## src/rtl/theta_pkg.sv

```systemverilog
// Shared definitions for the slice-serial Keccak theta engine.
// Optional feature macro: THETA_INORDER_EN selects in-order emission
// (LOAD/EMIT FSM with full-state slice and parity buffers). When undefined,
// slices are emitted in the order 1..LANE_W-1, 0 (FIRST/STREAM/FLUSH FSM).
package theta_pkg;

    localparam int SLICE_W = 25;
    localparam int COLS    = 5;

`ifdef THETA_INORDER_EN
    localparam int STATE_W = 1;
    typedef enum logic [STATE_W-1:0] {
        ST_LOAD = 1'b0,
        ST_EMIT = 1'b1
    } theta_state_e;
`else
    localparam int STATE_W = 2;
    typedef enum logic [STATE_W-1:0] {
        ST_FIRST  = 2'd0,
        ST_STREAM = 2'd1,
        ST_FLUSH  = 2'd2
    } theta_state_e;
`endif

    // Column parity of one slice: c[x] = XOR over y of slice[x + 5*y].
    function automatic logic [COLS-1:0] col_parity(input logic [SLICE_W-1:0] slice);
        logic [COLS-1:0] c;
        for (int x = 0; x < COLS; x++) begin
            c[x] = slice[x] ^ slice[x+5] ^ slice[x+10] ^ slice[x+15] ^ slice[x+20];
        end
        return c;
    endfunction

    // Theta mask for one slice, D[x] broadcast across all five rows.
    function automatic logic [SLICE_W-1:0] theta_d(input logic [COLS-1:0] c_cur,
                                                   input logic [COLS-1:0] c_prev);
        logic [COLS-1:0] d;
        for (int x = 0; x < COLS; x++) begin
            d[x] = c_cur[(x+4)%COLS] ^ c_prev[(x+1)%COLS];
        end
        return {COLS{d}};
    endfunction

endpackage

```

## src/rtl/theta_slice_mix.sv

```systemverilog
// Combinational theta mix of one slice given its own column parity and the
// column parity of the preceding slice (z-1, wrapping).
module theta_slice_mix
    import theta_pkg::*;
(
    input  logic [SLICE_W-1:0] slice_i,
    input  logic [COLS-1:0]    c_cur_i,
    input  logic [COLS-1:0]    c_prev_i,
    output logic [SLICE_W-1:0] slice_o
);

    // XOR the broadcast D mask into the slice.
    assign slice_o = slice_i ^ theta_d(c_cur_i, c_prev_i);

endmodule

```

## src/rtl/theta_slice_stream.sv

```systemverilog
// Slice-serial Keccak theta engine with valid/ready streaming on both sides.
// Optional feature macro: THETA_INORDER_EN (in-order emission with full-state
// buffering). Default build: reordered emission 1..LANE_W-1 then 0, holding
// only slice 0 and two parity words.
//
// Handshake: a transfer happens on a rising edge where valid && ready. Valid
// never depends on ready; while out_valid && !out_ready the output register
// (out_slice, out_idx, out_last) holds its contents unchanged.
module theta_slice_stream
    import theta_pkg::*;
#(
    parameter  int LANE_W = 64,
    localparam int IDX_W  = (LANE_W > 1) ? $clog2(LANE_W) : 1
) (
    input  logic               clk,
    input  logic               rst_n,
    input  logic               in_valid,
    output logic               in_ready,
    input  logic [SLICE_W-1:0] in_slice,
    output logic               out_valid,
    input  logic               out_ready,
    output logic [SLICE_W-1:0] out_slice,
    output logic [IDX_W-1:0]   out_idx,
    output logic               out_last,
    output logic               busy,
    output logic [STATE_W-1:0] dbg_state_o
);

    localparam logic [IDX_W-1:0] LAST_Z = IDX_W'(LANE_W - 1);
    localparam logic [IDX_W-1:0] ONE_Z  = (LANE_W > 1) ? IDX_W'(1) : '0;

    theta_state_e       state_q, state_d;
    logic [IDX_W-1:0]   z_q, z_d;
    logic               out_valid_q, out_valid_d;
    logic [SLICE_W-1:0] out_slice_q, out_slice_d;
    logic [IDX_W-1:0]   out_idx_q, out_idx_d;
    logic               out_last_q, out_last_d;

    logic [COLS-1:0]    in_par;
    logic               out_free;
    logic [SLICE_W-1:0] mix_slice;
    logic [COLS-1:0]    mix_cur;
    logic [COLS-1:0]    mix_prev;
    logic [SLICE_W-1:0] mix_out;

    assign in_par   = col_parity(in_slice);
    assign out_free = !out_valid_q || out_ready;

    theta_slice_mix u_mix (
        .slice_i  (mix_slice),
        .c_cur_i  (mix_cur),
        .c_prev_i (mix_prev),
        .slice_o  (mix_out)
    );

`ifdef THETA_INORDER_EN

    logic [SLICE_W-1:0] sbuf_q [LANE_W];
    logic [COLS-1:0]    pbuf_q [LANE_W];
    logic               buf_we;
    logic [IDX_W-1:0]   prev_z;

    assign prev_z = (z_q == '0) ? LAST_Z : (z_q - ONE_Z);

    // Capture incoming slices and their column parities at their own index.
    always_ff @(posedge clk) begin
        if (buf_we) begin
            sbuf_q[z_q] <= in_slice;
            pbuf_q[z_q] <= in_par;
        end
    end

    // LOAD collects a full state; slice 0 output is produced on the last
    // accept when the output register is free, otherwise EMIT starts at 0.
    always_comb begin
        state_d     = state_q;
        z_d         = z_q;
        out_valid_d = out_valid_q && !out_ready;
        out_slice_d = out_slice_q;
        out_idx_d   = out_idx_q;
        out_last_d  = out_last_q;
        in_ready    = 1'b0;
        buf_we      = 1'b0;
        mix_slice   = sbuf_q[z_q];
        mix_cur     = pbuf_q[z_q];
        mix_prev    = pbuf_q[prev_z];
        unique case (state_q)
            ST_LOAD: begin
                in_ready = 1'b1;
                if (in_valid) begin
                    buf_we = 1'b1;
                    z_d    = z_q + ONE_Z;
                    if (z_q == LAST_Z) begin
                        z_d     = '0;
                        state_d = ST_EMIT;
                        if (out_free) begin
                            // Slice 0 mixes against the slice arriving now.
                            mix_slice   = (LANE_W == 1) ? in_slice : sbuf_q[0];
                            mix_cur     = (LANE_W == 1) ? in_par   : pbuf_q[0];
                            mix_prev    = in_par;
                            out_valid_d = 1'b1;
                            out_slice_d = mix_out;
                            out_idx_d   = '0;
                            out_last_d  = (LANE_W == 1);
                            z_d         = ONE_Z;
                            state_d     = (LANE_W == 1) ? ST_LOAD : ST_EMIT;
                        end
                    end
                end
            end
            ST_EMIT: begin
                if (out_free) begin
                    out_valid_d = 1'b1;
                    out_slice_d = mix_out;
                    out_idx_d   = z_q;
                    out_last_d  = (z_q == LAST_Z);
                    z_d         = z_q + ONE_Z;
                    if (z_q == LAST_Z) begin
                        z_d     = '0;
                        state_d = ST_LOAD;
                    end
                end
            end
            default: begin
                state_d = ST_LOAD;
                z_d     = '0;
            end
        endcase
    end

    assign busy = (state_q != ST_LOAD) || (z_q != '0) || out_valid_q;

    // FSM, index counter and output register.
    always_ff @(posedge clk or negedge rst_n) begin
        if (!rst_n) begin
            state_q     <= ST_LOAD;
            z_q         <= '0;
            out_valid_q <= 1'b0;
            out_slice_q <= '0;
            out_idx_q   <= '0;
            out_last_q  <= 1'b0;
        end else begin
            state_q     <= state_d;
            z_q         <= z_d;
            out_valid_q <= out_valid_d;
            out_slice_q <= out_slice_d;
            out_idx_q   <= out_idx_d;
            out_last_q  <= out_last_d;
        end
    end

`else

    logic [SLICE_W-1:0] slice0_q, slice0_d;
    logic [COLS-1:0]    c0_q, c0_d;
    logic [COLS-1:0]    cprev_q, cprev_d;

    // FIRST parks slice 0, STREAM emits 1..LANE_W-1 as they arrive, FLUSH
    // emits slice 0 once C_{LANE_W-1} is known.
    always_comb begin
        state_d     = state_q;
        z_d         = z_q;
        slice0_d    = slice0_q;
        c0_d        = c0_q;
        cprev_d     = cprev_q;
        out_valid_d = out_valid_q && !out_ready;
        out_slice_d = out_slice_q;
        out_idx_d   = out_idx_q;
        out_last_d  = out_last_q;
        in_ready    = 1'b0;
        mix_slice   = in_slice;
        mix_cur     = in_par;
        mix_prev    = cprev_q;
        unique case (state_q)
            ST_FIRST: begin
                // Ready even while the previous slice 0 is still held.
                in_ready = 1'b1;
                if (in_valid) begin
                    slice0_d = in_slice;
                    c0_d     = in_par;
                    cprev_d  = in_par;
                    z_d      = ONE_Z;
                    state_d  = (LANE_W == 1) ? ST_FLUSH : ST_STREAM;
                end
            end
            ST_STREAM: begin
                in_ready = out_free;
                if (in_valid && out_free) begin
                    out_valid_d = 1'b1;
                    out_slice_d = mix_out;
                    out_idx_d   = z_q;
                    out_last_d  = 1'b0;
                    cprev_d     = in_par;
                    z_d         = z_q + ONE_Z;
                    if (z_q == LAST_Z) begin
                        state_d = ST_FLUSH;
                    end
                end
            end
            ST_FLUSH: begin
                mix_slice = slice0_q;
                mix_cur   = c0_q;
                mix_prev  = cprev_q;
                if (out_free) begin
                    out_valid_d = 1'b1;
                    out_slice_d = mix_out;
                    out_idx_d   = '0;
                    out_last_d  = 1'b1;
                    z_d         = '0;
                    state_d     = ST_FIRST;
                end
            end
            default: begin
                state_d = ST_FIRST;
                z_d     = '0;
            end
        endcase
    end

    assign busy = (state_q != ST_FIRST) || out_valid_q;

    // FSM, slice 0 / parity storage and output register.
    always_ff @(posedge clk or negedge rst_n) begin
        if (!rst_n) begin
            state_q     <= ST_FIRST;
            z_q         <= '0;
            slice0_q    <= '0;
            c0_q        <= '0;
            cprev_q     <= '0;
            out_valid_q <= 1'b0;
            out_slice_q <= '0;
            out_idx_q   <= '0;
            out_last_q  <= 1'b0;
        end else begin
            state_q     <= state_d;
            z_q         <= z_d;
            slice0_q    <= slice0_d;
            c0_q        <= c0_d;
            cprev_q     <= cprev_d;
            out_valid_q <= out_valid_d;
            out_slice_q <= out_slice_d;
            out_idx_q   <= out_idx_d;
            out_last_q  <= out_last_d;
        end
    end

`endif

    assign out_valid   = out_valid_q;
    assign out_slice   = out_slice_q;
    assign out_idx     = out_idx_q;
    assign out_last    = out_last_q;
    assign dbg_state_o = state_q;

endmodule

```

## config.mk

```make
export PLATFORM = asap7
export DESIGN_NAME = theta_slice_stream
export DESIGN_NICKNAME = d
export VERILOG_FILES = /design/src/rtl/theta_pkg.sv /design/src/rtl/theta_slice_mix.sv /design/src/rtl/theta_slice_stream.sv
export SDC_FILE = /design/constraint.sdc
export NUM_CORES = 1
export LEC_CHECK = 0
export ABC_AREA = 0
export BUFFER_PORTS_ARGS = -buffer_cell BUFx4_ASAP7_75t_R
export CORE_MARGIN = 2
export CORE_UTILIZATION = 55
export CORNER = BC
export CTS_BUF_LIST = BUFx8_ASAP7_75t_R
export CTS_CLUSTER_SIZE = 40
export DETAILED_ROUTE_END_ITERATION = 8
export PLACE_DENSITY = 0.86
export SETUP_SLACK_MARGIN = 30.0
export SYNTH_ARGS = -nofsm -noshare
export SYNTH_HDL_FRONTEND = slang
export SYNTH_SLANG_ARGS = --single-unit
```

## constraint.sdc

```tcl
# times in ps, capacitances in fF
create_clock -name clk -period 213 [get_ports clk]
set_input_delay 42.6 -clock clk [delete_from_list [all_inputs] [get_ports clk]]
set_output_delay 42.6 -clock clk [all_outputs]
set_load 2 [all_outputs]
```

# Yosys cells after proc, flatten, opt, wreduce, memory -nomap -nowiden
# Cells that the tools add are included.
# word_totals
register_bits	76
input_bits	29
wordCells	84
# classes
addsub	1
eq_ne	7
mux	26
bitwise_logic	26
n_reduce_logical	15
# ops
op	n
25-bit two-way mux	3
25-bit one-hot mux with 2 select lines	1
1-bit bitwise XOR	25
25-bit bitwise XOR	1
6-bit two-way mux	4
6-bit one-hot mux with 3 select lines	1
5-bit two-way mux	3
6-bit one-hot mux with 2 select lines	1
5-bit one-hot mux with 2 select lines	1
3-bit AND reduction	3
2-bit two-way mux	4
2-bit inequality test (second input constant)	4
6-bit by 1-bit adder with 6-bit output (second input constant)	1
6-bit == test (second input constant)	1
1-bit one-hot mux with 2 select lines	3
2-bit one-hot mux with 3 select lines	1
2-bit nonzero test	3
1-bit two-way mux	4
4-bit AND reduction	1
2-bit by 1-bit == test with 1-bit output (second input constant)	1
2-bit == test (second input constant)	1
1-bit logical AND	2
1-bit logical NOT	2
2-bit logical NOT	1
2 further kinds	3

# Longest topological paths before layout
# Gate-level depths: netlist of the first run.
# depth
depth_word	9
ltp_mapped	7
depth_no_buf	5

# Modules after synthesis
# A second synthesis of the first run with hierarchy kept.
# unflattened
hier_cells	436
area_unflattened_um2	63.948
# modules_own_cells
module	n_inst	cells_per_inst	area_each_um2	seq_area_each_um2
theta_slice_stream	1	406	59.064	28.810
theta_slice_mix	1	30	4.884	0.000

# Worst setup path before layout of the first run
# No wires, ideal clock.
# synth_timing
path_kind	reg2reg
startpoint	reg state_q[1], in the netlist dbg_state_o[1]
endpoint	reg out_slice_q[16], in the netlist out_slice[16]
setup_time_ps	14.8
arrival_time_ps	180.5
t_required_ps	198.2
slack_ps	17.7
stages_incl_launch_ff	8
path_buffers	3
cell_sequence	DFFASRHQNx1 -> BUFx6f -> BUFx6f -> BUFx3 -> OAI21x1 -> AO221x1 -> AO31x2 -> OA211x2
# synth_via
elab_chain_cells	6
word_cells_on_any_way	13
classes_between	eq/ne: 4; mux: 5; bitwise: 2; reduce/logical: 2
# synth_rtl
item	line	text
start: declaration	theta_slice_stream.sv:32	theta_state_e state_q, state_d;
start signal: assignment	theta_slice_stream.sv:235	state_q <= state_d;
2-bit == test	theta_slice_stream.sv:174	unique case (state_q)
5-bit two-way mux	theta_slice_stream.sv:174	
1-bit bitwise XOR	theta_pkg.sv:39	d[x] = c_cur[(x+4)%COLS] ^ c_prev[(x+1)%COLS];
25-bit bitwise XOR	theta_slice_mix.sv:13	assign slice_o = slice_i ^ theta_d(c_cur_i, c_prev_i);
25-bit two-way mux (on tied branches)	theta_slice_stream.sv:204, theta_slice_stream.sv:188	
25-bit one-hot mux with 2 select lines	theta_slice_stream.sv:174	
end signal: assignment	theta_slice_stream.sv:241	out_slice_q <= out_slice_d;
end: declaration	theta_slice_stream.sv:35	logic [SLICE_W-1:0] out_slice_q, out_slice_d;
# Several ways; a longest one is shown, not always the timed one. The select of a mux whose other input is x is not followed.
# A chain may end at the register's enable or synchronous reset.

# Final worst setup path of the first run
# layout_timing
startpoint	reg state_q[1], in the netlist dbg_state_o[1]
endpoint	reg out_slice_q[6], in the netlist out_slice[6]
# The elaborated chain is that of the path after synthesis.

==> flow_metrics.tcl, run 1 <==
set metrics [dict create \
    hold_class "primary input to register" \
    cts_tree "built" \
    synth.most_common_cell "DFFASRHQNx1" \
    synth_cell_types 34 \
    synth.cell_area_sq_um 81.8 \
    final_nets 767 \
    setup_viol 25 \
    hpwl_mm 1.34 \
    grt_util_all_layers_pct 9.39 \
    ir_drop_mv 9.93 \
    slowest_delay_ps 49 \
    fmax_mhz 4620 \
    num_io_pins 66 \
    hold_viol 0 \
    rsz0062_at_grt "true" \
    fillers 562 \
    crit_chain "BUFx3 > INVx5 > OR3x2 > AO21x2 > BUFx12f > NAND2x1 > OA211x2" \
    power.density_nw_per_um2 44600 \
    dr_total_vias 6353 \
    post-route-drc-count 0 \
    synth_async_sr_flop_share_pct 100 \
    status "finished with violations" \
    core_sq_um 144 \
    wirelength_mm 2.08 \
    dr.pass1.iters 6 \
    period_needed_ps 216 \
    viasPerCell 7.65 \
    post-place-ws_ps -4.14 \
    num_rows 44 \
    ant_nets 0 \
    route.m3.wl_mm 1.12 \
    violations "negative setup slack" \
    synth-seq-area-share_pct 35.2 \
    drt_iter0_markers 237 \
    wl_per_cell_um 2.50 \
    synthTopCellsByCount "DFFASRHQNx1, AO21x1, INVx1, NOR2x1, OA211x2" \
    yosys.area.top_type "DFFASRHQNx1" \
    synthCells 546 \
    fin_ws_ps -3.45 \
    clockBufferDepth 2 \
    cp.buffers_inverters 3 \
    grt_max_degree 77 \
    synth_top_area_share_pct 35.2 \
    slew_headroom_pct 54.7 \
    drv_cap 0 \
    cp_max_fo 8 \
    path_class "register to register" \
    cts_inserted_buffers 9 \
    clock_skew_ps 2.23 \
    multi_input_area_sq_um 47.1 \
    stdcell_area_sq_um 103 \
    die_y_um 16.2 \
    cpLargestDelayFamily "compound AO/OA/AOI/OAI gates" \
    p_leak_uw 0.0587 \
    antenna_cells 0 \
    postSynthAreaPerCell_sq_um 0.150 \
    highest_layer "M5" \
    numPortBuffers 65 \
    drive_gt1_share_pct 41.0 \
    cts_root_buf "BUFx8" \
    cp.required_ps 241 \
    ys.warnings.count 1 \
    regArea_sq_um 28.8 \
    insertion_delay_ps 42 \
    place_congestion 0.572 \
    tightest_slew_ps 145 \
    ys_ff_latch 76 \
    ys.flop_type "DFFASRHQNx1" \
    areaGrowthSynthToFinish_pct 26.5 \
    start_util_pct 56.9 \
    clkSlewWorstSetupHoldPaths_ps 13 \
    tns_ps -52.4 \
    synth_area_leaders "DFFASRHQNx1, AO31x2, NAND3x1" \
    final_cells 831 \
    grt_pass1_wl_mm 3.15 \
    critPathLaunchType "register" \
    cp-end-kind "register" \
    m2_length_um 613 \
    placed_cells 771 \
    cts_sinks 76 \
    postPlaceCellArea_sq_um 94.8 \
    crit_arrival_ps 244 \
    wl_m4_um 271 \
    cts_max_level 3 \
    die-area_sq_um 262 \
    slew_violations 0 \
    first_global_vias 5802 \
    overflow 0 \
    period_share_pct 102 \
    dieWidth_um 16.2 \
    crit_slowest_cell "DFFASRHQNx1" \
]
## through the flow
| stage | hold slack, ps | power, uW | util [%] |
|---|---|---|---|
| CTS | 20.3 | 4520 | 71.3 |
| global placement | 39.0 | 3680 | 65.9 |
| finish | 20.6 | 4620 | 72.0 |
| global route | 19.6 | 4740 | 72.0 |
| floorplan | 25.7 | 3240 | - |
| detailed placement | 39.9 | 3720 | 65.9 |
## where the power goes
| group | internal [uW] | total (uW) | switching (uW) |
|---|---|---|---|
| clock network | 223 | 426 | 203 |
| logic | 1550 | 3020 | 1470 |
| registers | 931 | 1170 | 242 |
## final timing paths
check                               start             to  slack [ps]  cells after the start
hold / removal                in_slice[0]    slice0_q[0]          21                      2
max in group asynchronous           rst_n    slice0_q[8]         154                      1
setup / recovery           dbg_state_o[1]   out_slice[6]          -3                      7
hold reg to reg                out_idx[1]     out_idx[1]          40                      1
min in group asynchronous           rst_n  out_slice[11]          24                      1
setup reg to reg           dbg_state_o[1]   out_slice[6]          -3                      7
## area by class of cell
cell class	count	area share (%)
multi-input combinational	375	45.5
sequential	76	27.8
timing repair buffer	155	17.0
tie	76	3.21
tap	88	2.48
inverter	45	1.97
clock buffer	10	1.69
clock inverter	6	0.366
## what timing repair did
| action | in CTS | in global routing |
|---|---|---|
| resized for setup | 56 | 8 |
| endpoints found under the setup margin | 79 | 74 |
| gates cloned | 14 | 2 |
| pin swaps | 5 | 6 |
| hold endpoints to repair | 0 | 0 |
| setup buffers | 24 | 4 |
| hold buffers | 0 | 0 |
## cell families after synthesis
group	after synthesis	share of synthesized area [%]
AOI/OAI and AO/OA	203	32.9
xor gates and xnor gates	26	5.10
buffers and inverters	96	8.36
DFF	76	35.2
other	1	0.0535
and+or+nand+nor	144	18.3
## sequential cells by signal, indices dropped and copies added (netlist names)
| signal | flops |
|---|---|
| out_slice | 25 |
| slice0_q | 25 |
| out_valid | 1 |
| out_last | 1 |
| cprev_q | 5 |
| dbg_state_o | 2 |
| z_q | 6 |
| c0_q | 5 |
| out_idx | 6 |
## cells in the final DEF, fill, tap and decap left out, types with 2 or more instances in the layout
cell / instances
DFFASRHQNx1: 76
TIEHIx1: 76
BUFx4: 62
BUFx3: 47
INVx1: 45
AO21x1: 44
NOR2x1: 37
OA211x2: 35
OAI21x1: 34
BUFx6f: 30
NAND3x1: 29
NAND2x1: 27
OR3x1: 26
AO221x1: 25
AO31x2: 25
XNOR2x2: 20
OA21x2: 15
AO211x2: 10
BUFx8: 10
AOI21x1: 7
BUFx4f: 7
NAND2x2: 6
XOR2x2: 6
OR4x1: 6
BUFx12f: 6
AO21x2: 4
INVx2: 3
AND3x1: 3
OR2x2: 3
INVx5: 2
OR3x2: 2
AND2x4: 2
AO32x1: 2
AND3x4: 2
AND2x2: 2
BUFx2: 2
## routing by layer
layer / global-route usage [%] / up-vias
M2: 19.2 / 3416
M1: - / 2258
M5: 2.85 / 0
M6: 0 / 0
M7: 0 / -
M3: 20.9 / 597
M4: 2.30 / 82
Note: power is estimated with default switching activity, not from simulation.
==> inputs of run 2 (changes only) <==
--- a/config.mk
+++ b/config.mk
@@ -8,12 +8,12 @@
 export ABC_AREA = 0
 export BUFFER_PORTS_ARGS = -buffer_cell BUFx4_ASAP7_75t_R
 export CORE_MARGIN = 2
-export CORE_UTILIZATION = 55
+export CORE_UTILIZATION = 45
 export CORNER = BC
 export CTS_BUF_LIST = BUFx8_ASAP7_75t_R
 export CTS_CLUSTER_SIZE = 40
 export DETAILED_ROUTE_END_ITERATION = 8
-export PLACE_DENSITY = 0.86
+export PLACE_DENSITY = 0.74
 export SETUP_SLACK_MARGIN = 30.0
 export SYNTH_ARGS = -nofsm -noshare
 export SYNTH_HDL_FRONTEND = slang
==> flow_metrics.tcl, run 2 (synthesis results as in run 1) <==
set metrics [dict create \
    path_class "register to register" \
    crit_arrival_ps 243 \
    cts_inserted_buffers 9 \
    dr.pass1.iters 4 \
    r2r_setup_slack_ps -2 \
    wl_per_cell_um 2.39 \
    cp-end-kind "register" \
    cpLargestDelayFamily "buffers and inverters" \
    ir_drop_mv 11.2 \
    hpwl_mm 1.33 \
    num_rows 49 \
    viasPerCell 7.26 \
    stdcell_area_sq_um 108 \
    grt_max_degree 77 \
    grt_util_all_layers_pct 7.47 \
    status "finished with violations" \
    highest_layer "M5" \
    antenna_cells 0 \
    hold_viol 0 \
    final_cell_mix "DFFASRHQNx1, TIEHIx1, BUFx4" \
    first_global_vias 5474 \
    tightest_slew_ps 164 \
    overflow 0 \
    p_leak_uw 0.0633 \
    holdWs_ps 18.2 \
    violations "negative setup slack" \
    wirelength_mm 2.03 \
    holdBufCountCts 0 \
    ant_nets 0 \
    die-area_sq_um 306 \
    grt_pass1_wl_mm 2.93 \
    setup_viol 13 \
    insertion_delay_ps 42 \
    slowest_delay_ps 50 \
    crit_slowest_cell "DFFASRHQNx1" \
    final_nets 773 \
    clkSlewWorstSetupHoldPaths_ps 14 \
    m2_length_um 676 \
    slew_headroom_pct 48.8 \
    drv_cap 0 \
    post-route-drc-count 0 \
    numPortBuffers 65 \
    utilization_pct 60.9 \
    period_needed_ps 215 \
    rsz0062_at_grt "true" \
    clock_skew_ps 3.39 \
    cts_tree "built" \
    power.density_nw_per_um2 45000 \
    dr_total_vias 6148 \
    cp_max_fo 6 \
    critPathLaunchType "register" \
    fmax_mhz 4650 \
    slew_violations 0 \
    start_util_pct 46.2 \
    cp.buffers_inverters 5 \
    cts_max_level 3 \
    cts_sinks 76 \
    fin_ws_ps -2.14 \
    postPlaceCellArea_sq_um 94.7 \
    die_y_um 17.5 \
    period_share_pct 101 \
    drt_iter0_markers 196 \
    cp.required_ps 241 \
    place_congestion 0.580 \
    drive_gt1_share_pct 45.4 \
    num_io_pins 66 \
    route.m3.wl_mm 1.07 \
    areaGrowthSynthToFinish_pct 31.8 \
    core_sq_um 177 \
    dieWidth_um 17.5 \
    hold_class "primary input to async pin" \
    wl_m4_um 213 \
    cts_root_buf "BUFx8" \
    crit_chain "BUFx3 > INVx5 > BUFx6f > BUFx3 > AO211x2 > AO21x2 > BUFx6f > AO31x2 > OA211x2" \
    clockBufferDepth 2 \
]
## run 2: cell types whose count changed in the layout (fill, tap and decap cells not counted), sizes merged
cell / change
AND3: -1
INV: +1
BUF: +6
## run 2: metal layers
metal / global-route usage, % / up-vias
M2: 15.9 / 3410
M3: 16.1 / 403
M6: 0 / 0
M7: 0 / -
M4: 2.13 / 71
M5: 1.98 / 0
M1: - / 2264
## run 2: report_power, final
part	switching, uW	internal (uW)	total (uW)
clock network	223	211	434
logic	1520	1700	3220
registers	261	930	1190
total	2000	2850	4850
## run 2: cell type report
class | instances | area (sq um)
multi-input cells | 374 | 48.6
well taps | 98 | 2.86
inverters | 45 | 2.04
tie cells | 76 | 3.32
clock inverters | 7 | 0.612
fillers | 770 | 69.3
repair buffers | 162 | 20.0
flip-flops and latches | 76 | 28.8
clock buffers | 9 | 1.57
## run 2: worst paths after layout
path                                 from            end  cells past startpoint
min in group clk             in_slice[24]   slice0_q[24]                      2
hold reg to reg                out_idx[4]     out_idx[4]                      1
setup / recovery           dbg_state_o[1]  out_slice[14]                      9
hold / removal                      rst_n   slice0_q[11]                      1
max in group asynchronous           rst_n         z_q[5]                      1
setup reg to reg           dbg_state_o[1]  out_slice[14]                      9
## run 2: per-stage QoR
step / instances / power [uW] / TNS [ps] / setup WS (ps)
CTS: 822 / 4460 / 0 / 4.36
global route: 847 / 4990 / -41.5 / -4.05
finish: 847 / 4850 / -11.0 / -2.14
global placement: 776 / 3670 / 0 / 0.467
floorplan: 621 / 3240 / 0 / 19.6
detailed placement: 776 / 3700 / -5.85 / -0.981
## run 2: what timing repair did
item                       in CTS  in global routing
setup buffers                  20                 21
resized for setup              61                 53
gates cloned                   10                  4
pin swaps                      15                 56
setup endpoints to repair      78                 74
==> inputs of run 3 (changes only) <==
--- a/config.mk
+++ b/config.mk
@@ -8,12 +8,12 @@
 export ABC_AREA = 0
 export BUFFER_PORTS_ARGS = -buffer_cell BUFx4_ASAP7_75t_R
 export CORE_MARGIN = 2
-export CORE_UTILIZATION = 45
+export CORE_UTILIZATION = 61
 export CORNER = BC
 export CTS_BUF_LIST = BUFx8_ASAP7_75t_R
 export CTS_CLUSTER_SIZE = 40
 export DETAILED_ROUTE_END_ITERATION = 8
-export PLACE_DENSITY = 0.74
+export PLACE_DENSITY = 0.93
 export SETUP_SLACK_MARGIN = 30.0
 export SYNTH_ARGS = -nofsm -noshare
 export SYNTH_HDL_FRONTEND = slang
==> flow_metrics.tcl, run 3 (synthesis results as in run 1) <==
set metrics [dict create \
    status "finished with violations" \
    violations "negative setup slack" \
    dieWidth_um 15.6 \
    r2r_start "dbg_state_o[0]" \
    reg2reg_depth 8 \
    cp-end-kind "register" \
    power.density_nw_per_um2 46600 \
    overflow 0 \
    tightest_slew_ps 164 \
    start_util_pct 62.7 \
    die-area_sq_um 243 \
    cts_sinks 76 \
    postPlaceCellArea_sq_um 94.0 \
    drt_iter0_markers 266 \
    setup_viol 5 \
    wl_per_cell_um 3.23 \
    antenna_cells 0 \
    final_nets 782 \
    core_sq_um 130 \
    cp_max_fo 8 \
    slew_headroom_pct 48.6 \
    post-route-drc-count 0 \
    dr_total_vias 7318 \
    grt_pass1_wl_mm 3.47 \
    drive_gt1_share_pct 48.0 \
    viasPerCell 8.69 \
    cp.required_ps 241 \
    holdBufCountCts 0 \
    stdcell_area_sq_um 108 \
    num_io_pins 66 \
    final_cells 842 \
    wirelength_mm 2.72 \
    worst_r2r_endpoint "out_slice[24]" \
    fin_ws_ps -2.24 \
    rsz0062_at_grt "true" \
    cp-endpoint "out_slice[24]" \
    path_class "register to register" \
    ant_nets 0 \
    fmax_mhz 4650 \
    hold_viol 0 \
    place_congestion 0.572 \
    cts_tree "built" \
    hpwl_mm 1.41 \
    crit_arrival_ps 244 \
    num_rows 42 \
    clockBufferDepth 2 \
    slew_violations 0 \
    period_needed_ps 215 \
    areaGrowthSynthToFinish_pct 32.1 \
    cts_max_level 3 \
    p_leak_uw 0.0634 \
    r2r_setup_slack_ps -2 \
    numPortBuffers 65 \
    cts_root_buf "BUFx8" \
    grt_max_degree 77 \
    grt_util_all_layers_pct 11.3 \
    period_share_pct 101 \
    fillers 422 \
    drv_cap 0 \
    insertion_delay_ps 43 \
    placed_cells 761 \
    clock_skew_ps 3.13 \
    dr.pass1.iters 4 \
    crit_path_start "dbg_state_o[0]" \
    critPathLaunchType "register" \
    die_y_um 15.6 \
    final_cell_mix "DFFASRHQNx1, TIEHIx1, BUFx4" \
    first_global_vias 6090 \
    clkSlewWorstSetupHoldPaths_ps 14 \
    hold_class "primary input to register" \
    ir_drop_mv 13.6 \
    cts_inserted_buffers 9 \
]
-- run 3: changes by cell type in the layout (fill, tap and decap cells not counted), moves of 3 or more --
| cell | before | now |
|---|---|---|
| BUFx3 | 41 | 60 |
| BUFx6f | 36 | 33 |
| NAND2x2 | 15 | 12 |
| NOR2x1 | 24 | 7 |
| NOR2x2 | 13 | 30 |
-- run 3: metal layers --
metal / share of wire [%] / wire length, um / vias to the layer above / GRT usage [%]
M1: - / - / 2283 / -
M2: 25 / 692 / 3817 / 22.4
M3: 51 / 1400 / 1043 / 24.7
M4: 17 / 469 / 175 / 3.21
M5: 5.8 / 159 / 0 / 3.93
M6: 0 / 0 / 0 / 0.0503
M7: 0 / 0 / - / 0.422
-- run 3: worst max-delay path, cell delays in order, from the launching register on --
cell,delay (ps)
DFFASRHQNx1,44
BUFx3,19
INVx5,10
BUFx6f,18
OA211x2,24
OAI21x1,25
BUFx6f,20
AO31x2,16
OA211x2,20
-- run 3: cell type report --
type	count	area [sq um]	share of cell area, %
multi-input combinational	374	49.5	45.8
sequential	76	28.8	26.7
timing repair buffer	171	19.8	18.3
tie	76	3.32	3.08
tap	84	2.45	2.27
inverter	45	2.10	1.94
clock buffer	9	1.57	1.46
clock inverter	7	0.525	0.486
-- run 3: worst min path at each step --
stage / startpoint / endpoint / slack, ps / depth (start not counted)
2_1_floorplan: rst_n / c0_q[0] / 26 / 0
3_3_place_gp: out_idx[0] / out_idx[0] / 39 / 1
3_5_place_dp: out_idx[4] / out_idx[4] / 40 / 1
5_1_grt: in_slice[23] / slice0_q[23] / 21 / 2
4_1_cts: in_slice[1] / slice0_q[1] / 21 / 2
6_report: in_slice[1] / slice0_q[1] / 22 / 2
-- run 3: where the power goes --
group	switching (uW)	total [uW]	internal [uW]
registers	297	1230	930
clock network	225	433	208
logic	1680	3370	1690
-- run 3: what timing repair did --
| action | in CTS | in global routing |
|---|---|---|
| endpoints found under the setup margin | 65 | 74 |
| cloned | 13 | 3 |
| gates resized for setup | 42 | 90 |
| setup buffers | 31 | 18 |
| hold endpoints to repair | 0 | 0 |
| pin swaps | 25 | 26 |
-- run 3: through the flow --
stage                     total power (uW)  setup TNS [ps]  hold slack (ps)  worst slack, ps  util, %
after floorplan                       3240               0             25.7             19.6        -
after global placement                3640               0             38.8             2.61     72.1
after detailed placement              3700           -3.60             39.5           -0.837     72.1
after CTS                             4440               0             21.1             8.30     77.9
after global routing                  5100           -10.6             20.7            -3.16     82.8
final                                 5030           -5.43             21.7            -2.24     82.8
